$ cat config.mk
export PLATFORM = ihp-sg13g2
export DESIGN_NAME = mips_multicycle_control
export DESIGN_NICKNAME = d
export VERILOG_FILES = /design/src/rtl/mips_multicycle_control.sv
export SDC_FILE = /design/constraint.sdc
export NUM_CORES = 1
export LEC_CHECK = 0
export ABC_AREA = 1
export BUFFER_PORTS_ARGS = -buffer_cell sg13g2_buf_4
export CORE_MARGIN = 20
export CORE_UTILIZATION = 55
export DETAILED_ROUTE_END_ITERATION = 10
export PLACE_DENSITY = 0.84
export SETUP_SLACK_MARGIN = 0.02
export SLEW_MARGIN = 20
export SYNTH_ARGS = -nofsm -noshare
export SYNTH_HDL_FRONTEND = slang
export SYNTH_SLANG_ARGS = --single-unit
export TNS_END_PERCENT = 100
$ cat constraint.sdc
create_clock -name clk -period 1.95 [get_ports clk]
set_input_delay 0.0975 -clock clk [delete_from_list [all_inputs] [get_ports clk]]
set_output_delay 0.0975 -clock clk [all_outputs]
set_load 0.01 [all_outputs]
$ cat src/rtl/mips_multicycle_control.sv
// Main control FSM for the multi-cycle MIPS datapath: Moore strobes decoded from the
// registered state, a run gate for new fetches, and a retired-instruction counter.
module mips_multicycle_control #(
  parameter int unsigned COUNT_WIDTH = 32,
  parameter logic [5:0]  OP_RTYPE    = 6'h00,
  parameter logic [5:0]  OP_LW       = 6'h23,
  parameter logic [5:0]  OP_SW       = 6'h2B,
  parameter logic [5:0]  OP_BEQ      = 6'h04,
  parameter logic [5:0]  OP_J        = 6'h02,
  parameter logic [5:0]  OP_ADDI     = 6'h08
) (
  input  logic                   clk,
  input  logic                   reset_n,
  input  logic                   run,
  input  logic [5:0]             opcode,
  output logic                   PCWrite,
  output logic                   PCWriteCond,
  output logic                   IorD,
  output logic                   MemRead,
  output logic                   MemWrite,
  output logic                   IRWrite,
  output logic                   MemtoReg,
  output logic                   RegDst,
  output logic                   RegWrite,
  output logic                   ALUSrcA,
  output logic [1:0]             ALUSrcB,
  output logic [1:0]             ALUOp,
  output logic [1:0]             PCSource,
  output logic [3:0]             state,
  output logic                   illegal_op,
  output logic [COUNT_WIDTH-1:0] instr_count
);

  typedef enum logic [3:0] {
    StInit    = 4'd0,
    StFetch   = 4'd1,
    StDecode  = 4'd2,
    StMemAddr = 4'd3,
    StMemRd   = 4'd4,
    StMemWb   = 4'd5,
    StMemWr   = 4'd6,
    StExec    = 4'd7,
    StRwb     = 4'd8,
    StBranch  = 4'd9,
    StJump    = 4'd10,
    StAddiEx  = 4'd11,
    StAddiWb  = 4'd12
  } state_e;

  state_e                 state_q, state_d;
  logic [COUNT_WIDTH-1:0] count_q;
  logic                   terminal;
  logic                   legal_op;

  assign legal_op = (opcode == OP_RTYPE) || (opcode == OP_LW) || (opcode == OP_SW) ||
                    (opcode == OP_BEQ) || (opcode == OP_J) || (opcode == OP_ADDI);

  // Every terminal state lasts exactly one cycle, so being in one marks a retirement.
  assign terminal = (state_q == StMemWb) || (state_q == StMemWr) || (state_q == StRwb) ||
                    (state_q == StBranch) || (state_q == StJump) || (state_q == StAddiWb);

  always_ff @(posedge clk or negedge reset_n) begin
    if (!reset_n) begin
      state_q <= StInit;
      count_q <= '0;
    end else begin
      state_q <= state_d;
      if (terminal) count_q <= count_q + COUNT_WIDTH'(1);
    end
  end

  always_comb begin
    state_d = StInit;
    case (state_q)
      StInit:    state_d = run ? StFetch : StInit;
      StFetch:   state_d = StDecode;
      StDecode: begin
        if ((opcode == OP_LW) || (opcode == OP_SW)) state_d = StMemAddr;
        else if (opcode == OP_RTYPE)                 state_d = StExec;
        else if (opcode == OP_BEQ)                   state_d = StBranch;
        else if (opcode == OP_J)                     state_d = StJump;
        else if (opcode == OP_ADDI)                  state_d = StAddiEx;
        else                                         state_d = run ? StFetch : StInit;
      end
      StMemAddr: state_d = (opcode == OP_LW) ? StMemRd : StMemWr;
      StMemRd:   state_d = StMemWb;
      StExec:    state_d = StRwb;
      StAddiEx:  state_d = StAddiWb;
      StMemWb, StMemWr, StRwb, StBranch, StJump, StAddiWb:
                 state_d = run ? StFetch : StInit;
      default:   state_d = StInit;
    endcase
  end

  always_comb begin
    PCWrite     = 1'b0;
    PCWriteCond = 1'b0;
    IorD        = 1'b0;
    MemRead     = 1'b0;
    MemWrite    = 1'b0;
    IRWrite     = 1'b0;
    MemtoReg    = 1'b0;
    RegDst      = 1'b0;
    RegWrite    = 1'b0;
    ALUSrcA     = 1'b0;
    ALUSrcB     = 2'b00;
    ALUOp       = 2'b00;
    PCSource    = 2'b00;
    illegal_op  = 1'b0;
    case (state_q)
      StFetch: begin
        MemRead = 1'b1;
        IRWrite = 1'b1;
        ALUSrcB = 2'b01;
        PCWrite = 1'b1;
      end
      StDecode: begin
        ALUSrcB    = 2'b11;
        illegal_op = !legal_op;
      end
      StMemAddr, StAddiEx: begin
        ALUSrcA = 1'b1;
        ALUSrcB = 2'b10;
      end
      StMemRd: begin
        MemRead = 1'b1;
        IorD    = 1'b1;
      end
      StMemWb: begin
        RegWrite = 1'b1;
        MemtoReg = 1'b1;
      end
      StMemWr: begin
        MemWrite = 1'b1;
        IorD     = 1'b1;
      end
      StExec: begin
        ALUSrcA = 1'b1;
        ALUOp   = 2'b10;
      end
      StRwb: begin
        RegWrite = 1'b1;
        RegDst   = 1'b1;
      end
      StBranch: begin
        ALUSrcA     = 1'b1;
        ALUOp       = 2'b01;
        PCWriteCond = 1'b1;
        PCSource    = 2'b01;
      end
      StJump: begin
        PCWrite  = 1'b1;
        PCSource = 2'b10;
      end
      StAddiWb:  RegWrite = 1'b1;
      default: ;
    endcase
  end

  assign state       = state_q;
  assign instr_count = count_q;

endmodule

# Word-level counts from Yosys, hierarchy flattened
# Cells that the tools add are included.
dict set report totals {
  register_bits 36
  latch_bits 0
  ramBits 0
  rom_bits 0
  inputBits 9
  out_inout_bits 53
  word_cells 63
  n_memories 0
}
dict set report classes {
  addsub 1
  multipliers 0
  div 0
  magnitude_cmp 0
  eq_ne 17
  shifts 0
  mux 22
  n_bitwise 0
  n_reduce_logical 21
}
# operator count
set ops {}
lappend ops {{adder 32 x 1 -> 32 bit, second input constant} 1}
lappend ops {{one-hot mux 4 bit (7 select lines)} 1}
lappend ops {{== test 4 bit, second input constant} 5}
lappend ops {{two-way mux 4 bit} 5}
lappend ops {{== test 4 x 3 -> 1 bit, second input constant} 4}
lappend ops {{== test 6 bit, second input constant} 2}
lappend ops {{two-way mux 1 bit} 12}
lappend ops {{logical OR 1 bit} 11}
lappend ops {{== test 4 x 2 -> 1 bit, second input constant} 2}
lappend ops {{one-hot mux 2 bit (2 select lines)} 2}
lappend ops {{OR reduction 2 bit} 4}
lappend ops {{OR reduction 7 bit} 1}
lappend ops {{== test 6 x 2 -> 1 bit, second input constant} 1}
lappend ops {{== test 6 x 3 -> 1 bit, second input constant} 1}
lappend ops {{== test 6 x 4 -> 1 bit, second input constant} 1}
lappend ops {{logical NOT 6 bit} 1}
lappend ops {{one-hot mux 2 bit (3 select lines)} 1}
lappend ops {{== test 4 x 1 -> 1 bit, second input constant} 1}
lappend ops {{logical NOT 4 bit} 1}
lappend ops {{OR reduction 4 bit} 1}
lappend ops {{OR reduction 3 bit} 1}
lappend ops {{two-way mux 2 bit} 1}
lappend ops {{logical NOT 1 bit} 1}

# Logic depth before layout (Yosys ltp)
# Gate-level depths: netlist (run 1).
dict set report logic_depth {
  ltp_word 8
  ltp_mapped 12
  ltp_nobuf 12
}

# Worst setup path after synthesis (run 1)
# OpenSTA, ideal clock, no wires.
dict set report synth_path {
  kind {register to register}
  start {register state_q[2] (netlist: state[2])}
  end {register count_q[11] (netlist: instr_count[11])}
  setup_time_ns 0.124
  arrival_time_ns 1.239
  t_required_ns 1.826
  path_slack_ns 0.588
  stages_incl_launch_ff 13
  n_path_buf 0
  period_less_slack_ns 1.362
  path_cell_list {dfrbpq_1 > inv_4 > nor2_2 > inv_2 > nor2_2 > nor2_1 > nand2_2 > nand3_1 > nor2_2 > nand2_2 > nor2_2 > nand3_1 > xnor2_1}
}
dict set report synth_via {
  elab_chain_cells 6
  word_cells_on_any_way 11
  cone_classes {eq/ne (6); reduce/logical (5)}
}
# element line
set synth_rtl {}
lappend synth_rtl {{from (decl)} 50} ;# state_e state_q, state_d;
lappend synth_rtl {{from (signal assigned)} 64} ;# state_q <= StInit;
lappend synth_rtl {{from (signal assigned)} 67} ;# state_q <= state_d;
lappend synth_rtl {{== test 4 x 3 -> 1 bit} 59} ;# assign terminal = (state_q == StMemWb) || (state_q == StMemWr) || (state_q == StRwb) ||
lappend synth_rtl {{logical OR 1 bit (3 in series)} 59}
lappend synth_rtl {{logical OR 1 bit} 60} ;# (state_q == StBranch) || (state_q == StJump) || (state_q == StAddiWb);
lappend synth_rtl {{logical OR 1 bit *} 60}
lappend synth_rtl {{to (signal assigned)} 68} ;# if (terminal) count_q <= count_q + COUNT_WIDTH'(1);
lappend synth_rtl {{to (decl)} 51} ;# logic [COUNT_WIDTH-1:0] count_q;
# Mark *: on every way between the ends. The rest lies on a longest branch, timed or not.
# A chain may end at the register's enable or synchronous reset.

# Worst setup path in the final report (run 1)
dict set report layout_path {
  start {register state_q[0] (netlist: state[0])}
  end {register count_q[30] (netlist: instr_count[30])}
}
# Same word-level chain as after synthesis.

==> results of run 1 <==
==> logic make-up (layout without fill, tap and decap cells) <==
logic type / Yosys count / in the layout / share of synthesized area (%)
XOR/XNOR: 20 / 20 / 8.39
buffers and inverters: 40 / 116 / 6.71
AO/OA/AOI/OAI: 20 / 20 / 5.24
AND/OR/NAND/NOR: 111 / 111 / 28.7
flip-flops: 36 / 36 / 50.9
==> per-stage QoR <==
stage	instance area, µm²	hold WS [ps]	setup slack (ps)	instances	total power [mW]
finish	4510	82.1	359	303	1.98
global route	4510	66.4	181	303	2.07
CTS	4510	73.0	367	303	1.99
detailed placement	4360	278	375	290	1.65
global placement	4360	273	424	290	1.64
floorplan	3460	195	588	227	1.37
==> synthesized netlist by cell type, drive strengths merged <==
| master | instances | area share (%) |
|---|---|---|
| buf | 2 | 0.42 |
| nor2b | 7 | 1.8 |
| nor2 | 30 | 7.1 |
| nor4 | 7 | 2.8 |
| nor3 | 10 | 3.0 |
| xor2 | 6 | 2.5 |
| nand4 | 5 | 1.6 |
| nand3 | 9 | 2.4 |
| inv | 38 | 6.3 |
| nand3b | 3 | 1.1 |
| a21oi | 11 | 2.9 |
| nand2b | 1 | 0.26 |
| o21ai | 9 | 2.4 |
| xnor2 | 14 | 5.9 |
| dfrbpq | 36 | 51 |
| nand2 | 39 | 8.6 |
==> report_power, final <==
| part | internal (mW) | switching (mW) |
|---|---|---|
| sequential | 1.09 | 0.0575 |
| combinational | 0.234 | 0.246 |
| clock | 0.175 | 0.172 |
| total | 1.50 | 0.476 |
==> critical path, cell delays in order, from the launching register on <==
cell	delay (ps)
dfrbpq_1	250
inv_2	60
nor2_2	90
nand2_1	100
nor2b_1	100
nand2_2	80
nand4_1	330
nor3_2	200
nand4_1	150
nand2_1	60
nand2_1	60
==> sequential cells by signal, summed over array words and instances (netlist names) <==
name         flops
instr_count     32
state            4
==> layout make-up <==
cell class | instances | area, µm² | area share [%]
clock buffers | 9 | 131 | 2.89
clock inverters | 4 | 21.8 | 0.482
multi-input cells | 151 | 1470 | 32.5
flip-flops and latches | 36 | 1760 | 39.1
repair buffers | 65 | 914 | 20.3
inverters | 38 | 218 | 4.82
==> worst max path at each step <==
| stage | from | to | slack (ps) | cells past startpoint |
|---|---|---|---|---|
| floorplan | state[2] | instr_count[11] | 590 | 12 |
| finish | state[0] | instr_count[30] | 360 | 10 |
| detailed placement | state[0] | instr_count[30] | 370 | 10 |
| CTS | state[0] | instr_count[30] | 370 | 10 |
| global route | state[0] | instr_count[30] | 180 | 10 |
| global placement | state[0] | instr_count[30] | 420 | 10 |
==> per-layer routing <==
metal / vias to the layer above / global-route usage (%)
Metal2: 691 / 19.4
Metal5: - / 0
Metal1: 894 / -
Metal3: 14 / 9.68
Metal4: 0 / 0
==> summary.md, run 1 <==
| Metric | Value |
|---|---|
| Top routing layer in use | Metal4 |
| Yosys warning total | 1 |
| Clock latency reported for the late side of the worst-skew pair | about 220 ps |
| Leak Pwr | 121 nW |
| First-pass GRT wire length | 10.8 mm |
| Number of global-route vias before repair | roughly 1700 |
| Clock buffers created by TritonCTS | 9 |
| Setup slack of the worst register-to-register path | 360 ps |
| Total wirelength of the detailed-routed design | 6.60 mm |
| H-tree lvl count | 3 |
| Worst vdd ir | 5.11 mV |
| Drc violations | 0 |
| Die area | 14200 µm² |
| Count of clock tree sinks | 36 |
| Fraction of the yosys area taken by sequential cells | about half |
| Effective utilization at floorplan | 58.2% |
| WL Metal2 | 3.96 mm |
| Cell at the root of the clock tree | buf_4 |
| Reg-to-reg endpoint | instr_count[30] |
| Final hold viol count | 0 |
| Hold-fix buffer count after cts | 0 |
| Element type at the critical path start | register |
| Wire length on Metal4 | 87 µm |
| Post-detailed-route count of antenna-violating nets | 0 |
| Power per cell area | 438 nW/µm² |
| Synthesized netlist cell count | 227 |
| Total half-perimeter wirelength after legalization and detailed placement | 5.42 mm |
| Clock tree from TritonCTS | built |
| Port-buffer cells | 61 |
| Launch point of the worst reg-to-reg path | state[0] |
| Number of tap cells added at floorplan | 0 |
| Average routed wire per standard cell | around 22 µm |
| Detailed-route vias per instance | between 5 and 6 |
| Maxcap violations | 0 |
| Utilization of the core after routing | 75.9% |
| Global placer's final weighted congestion | 0.490 |
| Clock-pin transition on the worst setup and hold timing paths | 40 ps |
| Share of post-route cells with drive strength above 1 | 29.7% |
| Maximum number of buffers from clock root to sink | 2 |
| Netlist area before placement | 3460 µm² |
| Count of cell types in the netlist | 22 |
| Io pins | 62 |
| Detailed Route Iter0 Violations | 60 |
| RSZ-0062 raised after global routing | false |
| Data arrival time of the critical path | approximately 1700 ps |
| Critical path endpoint category | register |
| Y dimension of the die | between 100 and 150 µm |
| CP Max Fanout | 7 |
| Shortest period the worst path allows | ~1600 ps |
| Max-slew violation count | 0 |
| Number of antenna violations at the first check in global routing | 0 |
| Row count | 20 |
| Worst slew slack as a fraction of its limit | around 86% |
| Commonest non-fill, non-tap cell in the layout | buf_4 |
| # fillers | 276 |
| Number of buffers added for setup after CTS | 0 |
| Final global-route overflow total | 0 |
| Worst min-delay path category | in -> async |
| Number of antenna cells inserted | 0 |
| Final setup violation count | 0 |
| Status | finished clean |
| Die outline width | 119 µm |
| First-pass iteration count of the detailed router | 4 |
| Maximum number of pins on one net before global-route repair | 9 |
| Layout Skew | around 4.6 ps |
| Total via count after detailed routing | roughly 1600 |
| Synthesized net count | ~240 |
| Area of the placeable core | between 5000 and 6000 µm² |
| CP Class | reg -> reg |
| Register bit count reported by yosys | 36 |
| Gates resized, CTS repair | 0 |
| Number of cells traversed by the worst register-to-register path | 10 |
| Most used cells in the layout excluding fill and tap cells | buf_4 (70), inv_1 (38), dfrbpq_1 (36) |
| WL Metal3 | about 2.6 mm |
| Number of max-fanout violations in the final report | 0 |
| P&R area growth vs syn | 30.4% |
| Transition time at the pin with the least slew margin | 363 ps |
| Syn_area_per_cell | 15.3 µm² |
| Final net count | just over 300 |
| Max Freq | 0.628 GHz |
| Total negative slack for setup checks | 0 ps |
| Required time of the critical path | 2060 ps |
| Tcrit/Tclk final | 81.6% |
| Overall global routing resource usage | 6.94% |
No activity file was read; power rests on OpenSTA's default activity.
==> run 2, diff against run 1 <==
CORE_UTILIZATION = 52   (was 55)
PLACE_DENSITY = 0.8   (was 0.84)
clock period = 1.5 ns   (was 1.95 ns; I/O delays follow)
==> run 2 against run 1 <==
  * Power rose by 33%
  * Worst hold slack got worse by 16 ps
  * Global-route usage rose by 0.072 points
  * Sequential cell count did not move
  * Critical path depth did not move
  * Register-to-register slack got worse by 240 ps
  * Cell area rose by 5.1%
  * Clock power rose by 28%
  * Sequential share of layout area fell by 1.6 points
  * Combinational power rose by 40%
  * Highest routed layer unchanged
==> summary.md, run 2 (synthesis gave the netlist of run 1 again) <==
| Metric | Value |
|---|---|
| Shortest period the worst path allows | 1380 ps (-209 ps) |
| Final setup violation count | 0 (unchanged) |
| Area occupied by multi-input gates | 1490 µm² (+1.7%) |
| Count of clock tree sinks | 36 (unchanged) |
| Utilization of the core after routing | 77.3% (+1.5 points) |
| Final WS setup | 118 ps (-241 ps) |
| Tcrit/Tclk final | 92.2% (+11 points) |
| Number of flip-flops in the largest register | 32 (unchanged) |
| Port-buffer cells | 61 (unchanged) |
| Total half-perimeter wirelength after legalization and detailed placement | 6.00 mm (+11%) |
| Final net count | 336 (+8.4%) |
| Commonest non-fill, non-tap cell in the layout | buf_4 |
| Overall global routing resource usage | 7.01% (+0.072 points) |
| Leak Pwr | 120 nW (-0.86%) |
| Maxcap violations | 0 (unchanged) |
| Number of global-route vias before repair | 1750 (+2.0%) |
| Global placer's final weighted congestion | 0.506 (+3.2%) |
| Post-placement worst setup slack | 16.2 ps (-359 ps) |
| Element type at the critical path start | register |
| H-tree lvl count | 3 (unchanged) |
| P&R area growth vs syn | 37.0% |
| Io pins | 62 (unchanged) |
| Clock latency reported for the late side of the worst-skew pair | 220 ps (about the same) |
| Clock buffers created by TritonCTS | 9 (unchanged) |
| Maximum number of buffers from clock root to sink | 2 (unchanged) |
| Cell at the root of the clock tree | buf_4 |
| Average routed wire per standard cell | 22.7 µm (+4.2%) |
| Max Freq | 0.723 GHz (+15%) |
| Drc violations | 0 (unchanged) |
| Transition time at the pin with the least slew margin | 286 ps (-77.2 ps) |
| Final global-route overflow total | 0 (unchanged) |
| Critical path endpoint category | register |
| Effective utilization at floorplan | 56.4% (-1.7 points) |
| Final hold viol count | 0 (unchanged) |
| Layout Skew | 6.82 ps (+2.20 ps) |
| Worst hold slack after final layout | 66.4 ps (-15.7 ps) |
| CP Class | reg -> reg |
| Area of the placeable core | 6130 µm² (+3.0%) |
| Worst vdd ir | 5.98 mV (+17%) |
| Non-filler instance count after layout | 329 (+8.6%) |
| Number of placed instances, taps included | 298 (+2.8%) |
| CP Max Fanout | 4 (-3) |
| Number of antenna violations at the first check in global routing | 0 (unchanged) |
| # fillers | 282 (+2.2%) |
| Detailed Route Iter0 Violations | 81 (+35%) |
| Post-detailed-route count of antenna-violating nets | 0 (unchanged) |
| Y dimension of the die | 122 µm (+1.9%) |
| Detailed-route vias per instance | 5.29 (+0.28%) |
| Most used cells in the layout excluding fill and tap cells | buf_4 (70), inv_1 (38), nand2_1 (33) |
| Number of cells traversed by the worst register-to-register path | 10 (unchanged) |
| Die outline width | 122 µm (+1.9%) |
| Status | finished clean |
| Worst slew slack as a fraction of its limit | 88.6% (+3.1 points) |
| Total wirelength of the detailed-routed design | 7.47 mm (+13%) |
| Row count | 20 (unchanged) |
| Clock-pin transition on the worst setup and hold timing paths | 40 ps (about the same) |
| Required time of the critical path | 1600 ps (-460 ps) |
| Data arrival time of the critical path | 1480 ps (-220 ps) |
| Clock tree from TritonCTS | built |
| Max-slew violation count | 0 (unchanged) |
| Setup slack of the worst register-to-register path | 120 ps (-240 ps) |
| Number of tap cells added at floorplan | 0 (unchanged) |
| Sequential cell area in the final layout | 1780 µm² (+0.72%) |
| Power per cell area | 554 nW/µm² (+27%) |
| First-pass GRT wire length | 11.2 mm (+3.4%) |
| Number of max-fanout violations in the final report | 0 (unchanged) |
| Total via count after detailed routing | 1741 (+8.9%) |
| Maximum number of pins on one net before global-route repair | 9 (unchanged) |
| Worst min-delay path category | in -> async |
| Number of antenna cells inserted | 0 (unchanged) |
| Die area | 14800 µm² (+3.8%) |
| Share of post-route cells with drive strength above 1 | 31.3% (+1.6 points) |
| First-pass iteration count of the detailed router | 4 (unchanged) |
-- run 2: area by class of cell --
| cell class | instances | share of cell area [%] |
|---|---|---|
| timing repair buffer | 91 | 23.3 |
| clock inverter | 4 | 0.459 |
| clock buffer | 9 | 2.75 |
| sequential | 36 | 37.5 |
| multi-input combinational | 151 | 31.4 |
| inverter | 38 | 4.59 |
-- run 2: power breakdown --
part	switching [mW]	internal, mW
Sequential	0.0777	1.43
Combinational	0.341	0.332
Clock	0.217	0.228
Total	0.636	1.99
-- run 2: critical path, stage by stage (launching register included) --
cell      delay (ps)
dfrbpq_1         210
nand2_1          110
nor2_2           120
nand2_1           80
nor2_2            80
nand4_1          120
buf_2            110
buf_1             90
nor4_2           190
nand2_1           90
a21oi_1           70
-- run 2: path summary, 6_finish.rpt --
kind / from / endpoint
setup / recovery: instr_count[7] / instr_count[26]
hold / removal: reset_n / instr_count[26]
setup reg to reg: instr_count[7] / instr_count[26]
hold reg to reg: instr_count[31] / instr_count[31]
max in group asynchronous: reset_n / instr_count[8]
min in group clk: run / state[0]
-- run 2: routing by layer --
metal   share of wire (%)  wire length (µm)  track usage (%)
Metal5                  0                 0                0
Metal2                 59              4390             19.0
Metal4                1.9               144                0
Metal3                 39              2940             10.2
-- run 2: through the flow --
step	power [mW]	cell area [µm²]	setup TNS, ps
3_3_place_gp	2.14	4420	0
3_5_place_dp	2.15	4420	0
2_1_floorplan	1.78	3460	0
6_report	2.63	4740	0
4_1_cts	2.60	4580	0
5_1_grt	2.75	4740	-3.13
-- run 2: timing repair --
action                                 CTS  global route
gates cloned                             0             0
hold buffers                             0             0
setup endpoints to repair                4            15
gates resized for setup                  0            13
setup buffers                            1            17
pin swaps                                0            10
endpoints found under the hold margin    0             0
==> run 3, diff against run 2 <==
ABC_AREA = unset   (was 1)
CORE_UTILIZATION = 53   (was 52)
PLACE_DENSITY = 0.81   (was 0.8)
==> run 3 against run 2 <==
  * Sequential share of layout area increased by 0.21 points
  * Utilization decreased by 5.9 points
  * Clock power down 1%
  * Die area is 2.0% higher
  * Routed wire length down 5.8%
  * Worst hold slack better by 0.63 ps
  * Clock skew fell by 1.5 ps
  * Global-route usage shrank 0.49 points
  * Critical path depth shrank 4
  * Sequential cell count unchanged
  * Count of clock-buffer cells in the layout stayed put
  * Setup slack got worse by 2.2 ps
  * Largest cell class unchanged
==> summary.md, run 3 <==
| Metric | Value |
|---|---|
| Crit-path cells | and4_2 -> and4_1 -> and3_2 -> buf_1 -> nand4_1 -> xnor2_1 |
| Post-detailed-route count of antenna-violating nets | 0 (unchanged) |
| CP Max Fanout | 7 (+3) |
| First-pass GRT wire length | 11.1 mm (-0.64%) |
| P&R area growth vs syn | 28.9% |
| Leading area contributor after synthesis | dfrbpq_1 |
| Fraction of the yosys area taken by sequential cells | 48.6% (-2.4 points) |
| Port-buffer cells | 61 (unchanged) |
| Critical path endpoint category | register |
| Crit path from | instr_count[7] |
| Stage delay of the slowest cell on the critical path | 250 ps (+40 ps) |
| Gates resized, CTS repair | 0 (unchanged) |
| Dominant synthesized flop cell | dfrbpq_1 |
| Synthesized netlist cell count | 214 (-5.7%) |
| Leading post-synthesis cells by instance count | dfrbpq_1 (36), xnor2_1 (24), nand2_1 (18), nor2_1 (18), nand4_1 (12) |
| Area contributors post-synth | dfrbpq_1 (49%), xnor2_1 (9.6%), xor2_1 (4.4%) |
| Worst vdd ir | 5.39 mV (-9.8%) |
| Most used cells in the layout excluding fill and tap cells | buf_4 (70), dfrbpq_1 (36), xnor2_1 (24) |
| Leak Pwr | 147 nW (+22%) |
| Register bit count reported by yosys | 36 (unchanged) |
| Syn_area_per_cell | 17.0 µm² (+11%) |
| Count of cell types in the netlist | 28 (+27%) |
| Clock-pin transition on the worst setup and hold timing paths | 40 ps (about the same) |
| Yosys warning total | 1 (unchanged) |
| Clock tree from TritonCTS | built |
| Total via count after detailed routing | 1738 (-0.17%) |
| Total wirelength of the detailed-routed design | 7.04 mm (-5.8%) |
| Die area | 15100 µm² (+2.0%) |
| Number of max-fanout violations in the final report | 0 (unchanged) |
| Number of cells traversed by the worst register-to-register path | 6 (-4) |
| Clock latency reported for the late side of the worst-skew pair | 220 ps (about the same) |
| Data arrival time of the critical path | 1490 ps (about the same) |
| Post-route cell area | 4680 µm² (-1.3%) |
| Number of placed instances, taps included | 281 (-5.7%) |
| Number of tap cells added at floorplan | 0 (unchanged) |
| Detailed-route vias per instance | 5.91 (+12%) |
| Maximum number of buffers from clock root to sink | 2 (unchanged) |
| Status | finished clean |
| Number of antenna cells inserted | 0 (unchanged) |
| Global placer's final weighted congestion | 0.529 (+4.5%) |
| Placement Cell Area | 4530 µm² (+2.5%) |
| Most frequent cell after synthesis | dfrbpq_1 |
| Io pins | 62 (unchanged) |
| Count of clock tree sinks | 36 (unchanged) |
| Overall global routing resource usage | 6.52% (-0.49 points) |
| CP Class | reg -> reg |
| Number of antenna violations at the first check in global routing | 0 (unchanged) |
| Maxcap violations | 0 (unchanged) |
| Drc violations | 0 (unchanged) |
| Total half-perimeter wirelength after legalization and detailed placement | 5.74 mm (-4.5%) |
| Layout Skew | 5.31 ps (-1.51 ps) |
| Netlist area before placement | 3630 µm² (+4.9%) |
| Hold-fix buffer count after cts | 0 (unchanged) |
| Worst slew slack as a fraction of its limit | 91.0% (+2.4 points) |
| Commonest non-fill, non-tap cell in the layout | buf_4 |
| Transition time at the pin with the least slew margin | 226 ps (-60.4 ps) |
| Setup slack of the worst register-to-register path | 120 ps (about the same) |
| Launch point of the worst reg-to-reg path | instr_count[7] |
| Final setup violation count | 0 (unchanged) |
| Detailed Route Iter0 Violations | 62 (-23%) |
| Total negative slack for setup checks | 0 ps (unchanged) |
| Cell at the root of the clock tree | buf_4 |
| Area of the placeable core | 6550 µm² (+6.9%) |
| Maximum number of pins on one net before global-route repair | 9 (unchanged) |
| Max-slew violation count | 0 (unchanged) |
| Required time of the critical path | 1600 ps (about the same) |
| Die outline width | 123 µm (+0.98%) |
| Number of buffers added for setup after CTS | 0 (-1) |
| Tcrit/Tclk final | 92.3% (+0.15 points) |
| Final hold viol count | 0 (unchanged) |
| Synthesized net count | 223 (-5.5%) |
| H-tree lvl count | 3 (unchanged) |
| Number of global-route vias before repair | 1711 (-2.2%) |
| Cell type of the slowest stage on the worst timing path | dfrbpq_1 |
| Portion of synthesized cell area occupied by the leading cell type | 48.6% (-2.4 points) |
| Average routed wire per standard cell | 23.9 µm (+5.5%) |
| RSZ-0062 raised after global routing | false |
| Max Freq | 0.722 GHz (-0.16%) |
| Clock buffers created by TritonCTS | 9 (unchanged) |
| Element type at the critical path start | register |
| Final net count | 301 (-10%) |
| Shortest period the worst path allows | 1380 ps (+2.24 ps) |
| Effective utilization at floorplan | 55.4% (-1.0 points) |
| # fillers | 318 (+13%) |
| Final global-route overflow total | 0 (unchanged) |
| Reg-to-reg endpoint | instr_count[25] |
| Y dimension of the die | 123 µm (+0.98%) |
| Share of post-route cells with drive strength above 1 | 25.2% (-6.1 points) |
| Non-filler instance count after layout | 294 (-11%) |
| Worst min-delay path category | in -> async |
| First-pass iteration count of the detailed router | 4 (unchanged) |
| Number of flip-flops in the largest register | 32 (unchanged) |
| Power per cell area | 592 nW/µm² (+7.0%) |
| Row count | 21 (+5.0%) |
[run 3: area by class of cell]
cell class	count	area, µm²	share of cell area, %
clock inverter	4	21.8	0.465
timing repair buffer	78	1010	21.5
inverter	7	38.1	0.814
clock buffer	9	131	2.79
sequential	36	1760	37.7
multi-input combinational	160	1720	36.7
[run 3: layer usage]
metal / GRT usage [%] / wire length [µm] / vias up / part of all wire (%)
Metal5: 0 / 0 / - / 0
Metal4: 0 / 168 / 0 / 2.4
Metal3: 9.69 / 3020 / 31 / 43
Metal2: 17.4 / 3850 / 781 / 55
Metal1: - / - / 926 / -
[run 3: cell families (layout without fill, tap and decap cells)]
kind of cell    Yosys count  in the layout  share of synthesized area (%)
xor+xnor                 35             35                           14.0
simple gates             99             99                           26.2
buf+inv                  18             98                           4.10
compound gates           26             26                           7.19
flops                    36             36                           48.6
[run 3: how the worst max path moves through the flow]
stage,endpoint,slack [ps],cells after the start
final,instr_count[25],120,6
after global placement,instr_count[25],210,6
after CTS,instr_count[25],120,6
after floorplan,instr_count[25],310,6
after detailed placement,instr_count[25],140,6
after global routing,PCSource[0],40,5
[run 3: metrics by stage]
stage | total power [mW] | worst slack (ps) | hold WS, ps | util (%)
after global placement | 2.36 | 209 | 272 | 69.1
after global routing | 2.92 | 38.6 | 48.1 | 71.5
after CTS | 2.80 | 122 | 58.3 | 71.5
after floorplan | 1.94 | 312 | 172 | -
final | 2.77 | 115 | 67.0 | 71.5
after detailed placement | 2.36 | 136 | 285 | 69.1
[run 3: critical path: cells and delay by family (launching register included)]
family,cells,cell delay [ps]
xor+xnor,1,130
buf+inv,1,140
flops,1,250
simple gates,4,770
[run 3: report_power, final]
group	switching (mW)	internal, mW	total [mW]
clock	0.212	0.227	0.440
sequential	0.0902	1.45	1.54
combinational	0.395	0.402	0.797
